### config.mk
export PLATFORM = ihp-sg13g2
export DESIGN_NAME = fnd_scan_controller
export DESIGN_NICKNAME = d
export VERILOG_FILES = /design/src/rtl/fnd_scan_controller.sv
export SDC_FILE = /design/constraint.sdc
export NUM_CORES = 1
export LEC_CHECK = 0
export BUFFER_PORTS_ARGS = -buffer_cell sg13g2_buf_4
export CORE_UTILIZATION = 40
export DETAILED_ROUTE_END_ITERATION = 6
export PLACE_DENSITY_LB_ADDON = 0.25
export SLEW_MARGIN = 10
export SYNTH_ARGS = -nofsm -noshare
export SYNTH_HDL_FRONTEND = slang
export SYNTH_SLANG_ARGS = --single-unit
### constraint.sdc
create_clock -name i_clk -period 1.5 [get_ports i_clk]
set_clock_uncertainty 0.15 [all_clocks]
set_input_delay 0.15 -clock i_clk [delete_from_list [all_inputs] [get_ports i_clk]]
set_output_delay 0.15 -clock i_clk [all_outputs]
set_load 0.01 [all_outputs]
### src/rtl/fnd_scan_controller.sv
// 4-digit FND scan controller: prescaled digit scan, double-buffered value.
// Optional blink via FND_BLINK_EN (frame counter + per-digit mask).
module fnd_scan_controller #(
  parameter int SCAN_DIV     = 100000,
  parameter int BLINK_FRAMES = 125
) (
  input  logic        i_clk,
  input  logic        i_reset,
  input  logic [15:0] i_value,
  input  logic        i_load,
  output logic        o_load_ack,
  input  logic        i_blank_lz,
  input  logic [3:0]  i_dp,
  input  logic [3:0]  i_blink_mask,
  output logic [3:0]  o_com,
  output logic [7:0]  o_seg,
  output logic        o_frame
);

  localparam int PW = (SCAN_DIV > 1) ? $clog2(SCAN_DIV) : 1;

  logic [PW-1:0] presc;
  logic [1:0]    pos;
  logic [15:0]   shadow;
  logic [15:0]   staging;
  logic          pending;
  logic          fb_q;

  logic          tick;
  logic          fb;
  logic          commit;
  logic          blink_off;
  logic          lz;
  logic          blank;
  logic [3:0]    nib;
  logic [6:0]    glyph;
  logic [3:0]    com_nx;
  logic [7:0]    seg_nx;

  assign tick   = (presc == PW'(SCAN_DIV - 1));
  assign fb     = tick && (pos == 2'd3);
  assign commit = fb && (pending || i_load);

`ifdef FND_BLINK_EN
  localparam int FW = (BLINK_FRAMES > 1) ? $clog2(BLINK_FRAMES) : 1;

  logic [FW-1:0] fcnt;
  logic          phase_on;

  always_ff @(posedge i_clk) begin
    if (i_reset) begin
      fcnt     <= '0;
      phase_on <= 1'b1;
    end else if (fb) begin
      if (fcnt == FW'(BLINK_FRAMES - 1)) begin
        fcnt     <= '0;
        phase_on <= ~phase_on;
      end else begin
        fcnt <= fcnt + 1'b1;
      end
    end
  end

  assign blink_off = !phase_on && i_blink_mask[pos];
`else
  localparam int unused_bf = BLINK_FRAMES;
  logic unused_blink;
  assign unused_blink = ^{i_blink_mask, unused_bf[0]};
  assign blink_off    = 1'b0;
`endif

  always_comb begin
    nib = shadow[{pos, 2'b00} +: 4];
    lz  = 1'b0;
    unique case (pos)
      2'd0: lz = 1'b0;
      2'd1: lz = (shadow[15:4] == '0);
      2'd2: lz = (shadow[15:8] == '0);
      2'd3: lz = (shadow[15:12] == '0);
    endcase
    blank = i_blank_lz && lz;
  end

  // {g,f,e,d,c,b,a}, active-low; 6, 7 and 9 carry tails
  always_comb begin
    glyph = 7'h7F;
    case (nib)
      4'h0: glyph = 7'h40;
      4'h1: glyph = 7'h79;
      4'h2: glyph = 7'h24;
      4'h3: glyph = 7'h30;
      4'h4: glyph = 7'h19;
      4'h5: glyph = 7'h12;
      4'h6: glyph = 7'h02;
      4'h7: glyph = 7'h58;
      4'h8: glyph = 7'h00;
      4'h9: glyph = 7'h10;
      4'hA: glyph = 7'h08;
      4'hB: glyph = 7'h03;
      4'hC: glyph = 7'h46;
      4'hD: glyph = 7'h21;
      4'hE: glyph = 7'h06;
      4'hF: glyph = 7'h0E;
      default: glyph = 7'h7F;
    endcase
  end

  always_comb begin
    com_nx = 4'b1111 ^ (4'b0001 << pos);
    if (blink_off) com_nx[pos] = 1'b1;
    seg_nx = {~i_dp[pos], blank ? 7'h7F : glyph};
  end

  always_ff @(posedge i_clk) begin
    if (i_reset) begin
      presc      <= '0;
      pos        <= 2'd0;
      shadow     <= '0;
      staging    <= '0;
      pending    <= 1'b0;
      fb_q       <= 1'b0;
      o_com      <= 4'b1111;
      o_seg      <= 8'hFF;
      o_load_ack <= 1'b0;
      o_frame    <= 1'b0;
    end else begin
      presc <= tick ? '0 : presc + 1'b1;
      if (tick) pos <= pos + 2'd1;
      // a load on the boundary bypasses staging
      if (fb) begin
        if (i_load)       shadow <= i_value;
        else if (pending) shadow <= staging;
        pending <= 1'b0;
      end else if (i_load) begin
        pending <= 1'b1;
      end
      if (i_load) staging <= i_value;
      o_load_ack <= commit;
      fb_q       <= fb;
      o_frame    <= fb_q;
      o_com      <= com_nx;
      o_seg      <= seg_nx;
    end
  end

endmodule
==> impl_results.md, run 1 <==
* Outcome: finished, violations left
* Violated checks: fanout limit
* Final Cycle Share at 91.7%
* DIE AREA at 24100 um^2
* DR pass1 iterations at 6
* Tmin final at 1.38 ns
* Critical Path Sink Type: flop
* Setup violators final at 0
* Number of max-cap violations at 0
* Antenna diode count at 0
* Crit path max fanout at 7
* Total track usage at 5.59%
* Vias post-DR at 2404
* Delay-heaviest family, CP: simple AND/OR/NAND/NOR gates
* Final routed DRC violation total at 0
* FF+latch count, synth at 67
* Pre-CTS setup slack at 0.0363 ns
* # rows at 31
* CP cell instances: and2_1 -> nand4_1 -> buf_2 -> nor4_2 -> nand3b_1 -> buf_4 -> buf_8 -> mux2_1
* Setup CP Type: flop to flop
* CTS Buf Count at 17
* Die Y-Extent at 155 um
* Core area at 14000 um^2
* # placed instances at 426
* CTS tree: built
* Skew-Pair Late Insertion Delay at 0.34 ns
* Pleak at 435 nW
* Max-fanout violation count at 1
* Final Hold Viols at 0
* First-pass GRT wire length at 15.1 mm
* Final Max Slew Viols at 0
* Leading area contributor after synthesis: dfrbpq_1
* Total gr overflow at 0
* Routability Congestion at 0.479
* Peak VDD IR at 0.00699 V
* Initial antenna violation count at 0
* CP Launch Type: flop
* Register area share after synthesis at 56.9%
* Non-filler cells, final at 480
* Slowest stage delay, CP at 0.20 ns
* Vias in the first global route at 2521
* Tightest Hold Check Type: input port to flop
* # clock sinks at 67
* Commonest non-fill, non-tap cells in the layout: 67 x tiehi, 59 x dfrbpq_1, 41 x buf_4, 32 x nand2_1
* FILL cells at 764
* Routed WL at 9.01 mm
* Final ANT Viol Nets at 0
* Dpl hpwl at 6.66 mm
* Starting density of the core at 41.2%
* Tapcells at 0
* RSZ-0062 raised after global routing: false
* Final net count at 497
* Most common cell after layout, fill and taps aside: tiehi
* Synth area leaders: dfrbpq_1 57%, mux2_1 5.0%, nand2_1 4.0%, nor2_1 3.8%, nand2b_1 3.5%
* Synth-to-Final Area Change at 34.7%
* Critical path's slowest cell: dfrbpq_2
* Fmax at 727 MHz
* Io pins at 42
* Tightest Pin Transition at 0.252 ns
* Largest net degree at the start of global routing at 17
* Final Power at 3.98 mW
* Avg Cell Area, Syn at 18.8 um^2
* DR WL/cell at 18.8 um
* CP Buf/Inv Count at 3
* Share of cells above drive strength 1 at 15.2%
* PwrDens at 512 nW/um^2
* # H-tree levels at 4
* Clk pin slew, worst setup/hold paths at 0.03 ns
* Worst path required time at 1.57 ns
* Max Buffers Root-to-Sink at 2
* Max-slew headroom at 90.0%
* Synth cell types at 28
* Die width at 155 um
* Synth Instances at 307
* Ys Warns at 1
* TNS Setup at 0 ns
* Clk root buf: buf_4
* Fin worst setup slack at 0.124 ns
* Post-Syn Area at 5770 um^2
* Initial DRC Count at 118
* Share of the synthesized area in the top cell type at 56.9%
* PortBufs at 37
* Critical path arrival at 1.45 ns
* Vias/cell at 5.01
==> area by class of cell <==
class / count / area (um^2) / share of cell area, %
Multi-Input combinational cell: 214 / 2280 / 29.4
Clock inverter: 13 / 70.8 / 0.911
Clock buffer: 17 / 392 / 5.05
Inverter: 7 / 38.1 / 0.491
Tie cell: 67 / 486 / 6.26
Timing Repair Buffer: 95 / 1200 / 15.4
Sequential cell: 67 / 3300 / 42.4
==> worst register-to-register path: cells and delay by family, from the launching register on <==
family / cells / stage delay, ns
buffers and inverters: 3 / 0.31
flip-flops: 1 / 0.20
multiplexers: 1 / 0.13
AND/OR/NAND/NOR: 4 / 0.48
==> cell usage after synthesis <==
library cell / count
nand3_1: 12
nor4_1: 4
o21ai_1: 5
nand4_1: 6
a21oi_1: 21
mux4_1: 5
nand3b_1: 1
buf_2: 2
and3_1: 1
xor2_1: 9
nor2b_1: 21
nand2b_1: 22
dfrbpq_1: 67
nor2_1: 30
buf_8: 1
and2_1: 5
a22oi_1: 2
nor3_1: 2
buf_4: 1
inv_1: 7
nand2_1: 32
or4_1: 1
buf_1: 14
xnor2_1: 10
or2_1: 7
mux2_1: 16
tiehi: 1
nor4_2: 2
==> sequential cells by signal, indices dropped and copies added (netlist names) <==
name,cells
pos,2
staging,16
o_com,4
fb_q,1
o_load_ack,1
pending,1
shadow,16
presc,17
o_frame,1
o_seg,8
==> per-layer routing <==
| metal | global-route usage, % | share of wire [%] | up-vias | wire length [um] |
|---|---|---|---|---|
| Metal5 | 0 | 0 | - | 0 |
| Metal4 | 0 | 0.79 | 0 | 71 |
| Metal3 | 8.75 | 43 | 19 | 3860 |
| Metal2 | 14.2 | 56 | 1034 | 5070 |
| Metal1 | - | - | 1351 | - |
==> power by group <==
part	total, mW	switching [mW]	internal (mW)
Combinational	0.174	0.0764	0.0976
Sequential	2.45	0.00939	2.44
Clock	1.36	0.526	0.830
==> repair_timing <==
action                     in CTS  in global routing
setup endpoints to repair       0                 23
setup buffers                   0                  4
hold endpoints to repair       37                  0
hold buffers                   20                  0
resized for setup               0                 14
==> cells by family (layout without fill, tap and decap cells) <==
family	Yosys count	after routing	synth area share, %
AO/OA/AOI/OAI	28	28	4.47
XOR/XNOR	19	19	4.78
buffers and inverters	25	132	3.40
flip-flops	67	67	56.9
multiplexers	21	21	8.34
other	1	67	0.126
AND/OR/NAND/NOR	146	146	22.0
==> path summary, 6_finish.rpt <==
check	startpoint	to	slack, ns	cells after the start
max	presc[9]$_SDFF_PP0_	shadow[10]$_SDFFE_PP0P_	0.12	8
min	i_blank_lz	o_seg[5]$_SDFF_PP1_	0.02	5
max reg2reg	presc[9]$_SDFF_PP0_	shadow[10]$_SDFFE_PP0P_	0.12	8
min reg2reg	fb_q$_SDFF_PP0_	o_frame$_SDFF_PP0_	0.11	1
==> per-stage QoR <==
stage / hold slack, ns / area, um^2 / utilization, %
6_report: 0.0225 / 7770 / 55.5
5_1_grt: 0.0620 / 7770 / 55.5
4_1_cts: 0.0140 / 7690 / 54.9
3_5_place_dp: 0.103 / 6910 / 49.3
3_3_place_gp: 0.104 / 6910 / 49.3
2_1_floorplan: 0.0964 / 6250 / -
No activity file was read; power rests on OpenSTA's default activity.
==> run 2, diff against run 1 <==
--- a/config.mk
+++ b/config.mk
@@ -6,10 +6,11 @@
 export NUM_CORES = 1
 export LEC_CHECK = 0
 export BUFFER_PORTS_ARGS = -buffer_cell sg13g2_buf_4
-export CORE_UTILIZATION = 40
+export CORE_UTILIZATION = 50
 export DETAILED_ROUTE_END_ITERATION = 6
 export PLACE_DENSITY_LB_ADDON = 0.25
 export SLEW_MARGIN = 10
 export SYNTH_ARGS = -nofsm -noshare
 export SYNTH_HDL_FRONTEND = slang
 export SYNTH_SLANG_ARGS = --single-unit
+export TNS_END_PERCENT = 20
==> impl_results.md, run 2 (synthesis results as in run 1) <==
* Core area at 11300 um^2 (-19%)
* Pleak at 272 nW (-38%)
* Routability Congestion at 0.502 (+4.8%)
* Clk pin slew, worst setup/hold paths at 0.03 ns (about the same)
* Clock Power Share at 33.7% (-0.4 points)
* CP Launch Type: input port
* Total track usage at 6.67% (+1.1 points)
* DR WL/cell at 18.9 um (+0.53%)
* Logic pwr share at 4.5% (about the same)
* PortBufs at 37 (unchanged)
* Vias/cell at 4.96 (-0.92%)
* Tmin final at 1.44 ns (+0.0666 ns)
* Io pins at 42 (unchanged)
* Synth-to-Final Area Change at 33.9%
* Final Hold Viols at 0 (unchanged)
* P_sw at 592 uW (-3.2%)
* Tightest Pin Transition at 0.269 ns (+0.0177 ns)
* Worst path required time at 1.56 ns (about the same)
* Final Cycle Share at 96.2% (+4.4 points)
* DR pass1 iterations at 4 (-2)
* Routed wl Metal4 at 134 um (+89%)
* WL Metal3 at 3.66 mm (-5.3%)
* Total gr overflow at 0 (unchanged)
* Die Y-Extent at 142 um (-8.2%)
* Setup violators final at 0 (unchanged)
* Fin worst setup slack at 0.0573 ns (-0.0666 ns)
* Critical Path Sink Type: flop
* Internal power at 3.36 mW (about the same)
* Starting density of the core at 50.9% (+9.7 points)
* Dpl hpwl at 6.71 mm (+0.70%)
* Routed WL at 8.98 mm (-0.31%)
* Metal2 wire length at 5.19 mm (+2.3%)
* Sw Share at 15.0% (-0.41 points)
* Initial antenna violation count at 0 (unchanged)
* Final core utilization at 68.2% (+13 points)
* Largest net degree at the start of global routing at 17 (unchanged)
* Antenna diode count at 0 (unchanged)
* Vias post-DR at 2362 (-1.7%)
* Seq pwr share at 61.8% (+0.3 points)
* Crit path max fanout at 5 (-2)
* Skew-Pair Late Insertion Delay at 0.33 ns (about the same)
* Critical path's slowest cell: dlygate4sd3_1
* Biggest regs: presc: 17 flops, shadow: 16 flops, staging: 16 flops
* Final Max Slew Viols at 0 (unchanged)
* Share of cells above drive strength 1 at 13.4% (-1.8 points)
* Number of max-cap violations at 0 (unchanged)
* Critical path arrival at 1.51 ns (+0.06 ns)
* Vias in the first global route at 2505 (-0.63%)
* Clk root buf: buf_4
* DIE AREA at 20300 um^2 (-16%)
* Largest register by flop count: presc
* Die width at 142 um (-8.2%)
* # clock sinks at 67 (unchanged)
* # rows at 28 (-9.7%)
* CP Buf/Inv Count at 4 (+1)
* PwrDens at 512 nW/um^2 (about the same)
* Max-slew headroom at 89.3% (-0.70 points)
* CTS Buf Count at 17 (unchanged)
* Max-fanout violation count at 1 (unchanged)
* Final ANT Viol Nets at 0 (unchanged)
* CP most frequent cell: dlygate4sd3_1
* Tapcells at 0 (unchanged)
* # H-tree levels at 4 (unchanged)
* Initial DRC Count at 121 (+2.5%)
* Peak VDD IR at 0.00377 V (-46%)
* Slowest stage delay, CP at 0.39 ns (+0.19 ns)
* Final net count at 493 (-0.80%)
* CTS tree: built
* Final routed DRC violation total at 0 (unchanged)
* Fmax at 693 MHz (-4.6%)
* First-pass GRT wire length at 15.1 mm (-0.34%)
* CP cell instances: dlygate4sd3_1 -> buf_4 -> nand2_1 -> dlygate4sd3_1 -> a21oi_2 -> dlygate4sd3_1
* FILL cells at 549 (-28%)
* Max Buffers Root-to-Sink at 2 (unchanged)
* Delay-heaviest family, CP: buffers and inverters
* Max reg flops at 17 (unchanged)
* Pre-CTS setup slack at 0.0239 ns (-0.0124 ns)
* Outcome: finished, violations left
* Setup CP Type: input port to flop
* Tightest Hold Check Type: input port to flop
* Violated checks: fanout limit
* Commonest non-fill, non-tap cells in the layout: 67 x dfrbpq_1, 67 x tiehi, 40 x buf_4, 32 x nand2_1, 30 x nor2_1
==> run 2: changes by cell type in the layout (fill, tap and decap cells not counted), sizes merged <==
cell | before | now
buf | 92 | 86
dlygate4sd3 | 20 | 22
==> run 2: path summary, 6_finish.rpt <==
path,start,end,slack [ns],cells after the start
setup / recovery,i_load,staging[15]$_SDFFE_PP0P_,0.06,6
hold / removal,i_blank_lz,o_seg[5]$_SDFF_PP1_,0.04,5
setup reg to reg,pos[0]$_SDFFE_PP0P_,o_seg[7]$_SDFF_PP1_,0.07,4
hold reg to reg,fb_q$_SDFF_PP0_,o_frame$_SDFF_PP0_,0.11,1
==> run 2: power groups by stage <==
stage,Clock [mW],Sequential (mW),Combinational [mW]
final,1.33,2.45,0.178
after global routing,1.45,2.45,0.199
after CTS,1.36,2.45,0.176
after detailed placement,0,2.47,0.140
after global placement,0,2.47,0.137
after floorplan,0,2.47,0.0691
==> run 2: metrics by stage <==
step	power, mW	area (um^2)	hold WS [ns]	instances	setup TNS, ns
4_1_cts	3.98	7680	0.0275	475	0
5_1_grt	4.10	7720	0.0509	476	-0.128
6_report	3.96	7720	0.0403	476	0
3_5_place_dp	2.61	6860	0.103	423	0
2_1_floorplan	2.54	6250	0.0964	373	0
3_3_place_gp	2.60	6860	0.103	423	0
==> run 2: metal layers <==
metal	share of wire, %	track usage [%]	vias to the layer above
Metal1	-	-	1341
Metal2	58	17.4	995
Metal3	41	10.1	26
Metal4	1.5	0	0
Metal5	0	0	-
==> run 2: layout make-up <==
cell class                      instances  area [um^2]  area share, %
Clock inverter                         13         70.8          0.916
Multi-Input combinational cell        214         2290           29.6
Tie cell                               67          486           6.30
Clock buffer                           17          392           5.07
Sequential cell                        67         3280           42.5
Inverter                                7         38.1          0.493
Timing Repair Buffer                   91         1170           15.1
==> run 2: worst reg2reg max path, stage by stage, from the launching register on <==
cell	delay [ns]
dfrbpq_1	0.33
buf_1	0.18
mux4_1	0.24
dlygate4sd3_1	0.39
nand2b_1	0.04
==> run 2: timing repair <==
| item | in CTS | in global routing |
|---|---|---|
| hold buffers | 22 | 0 |
| setup endpoints to repair | 0 | 17 |
| hold endpoints to repair | 40 | 0 |
| resized for setup | 0 | 5 |
| setup buffers | 0 | 1 |
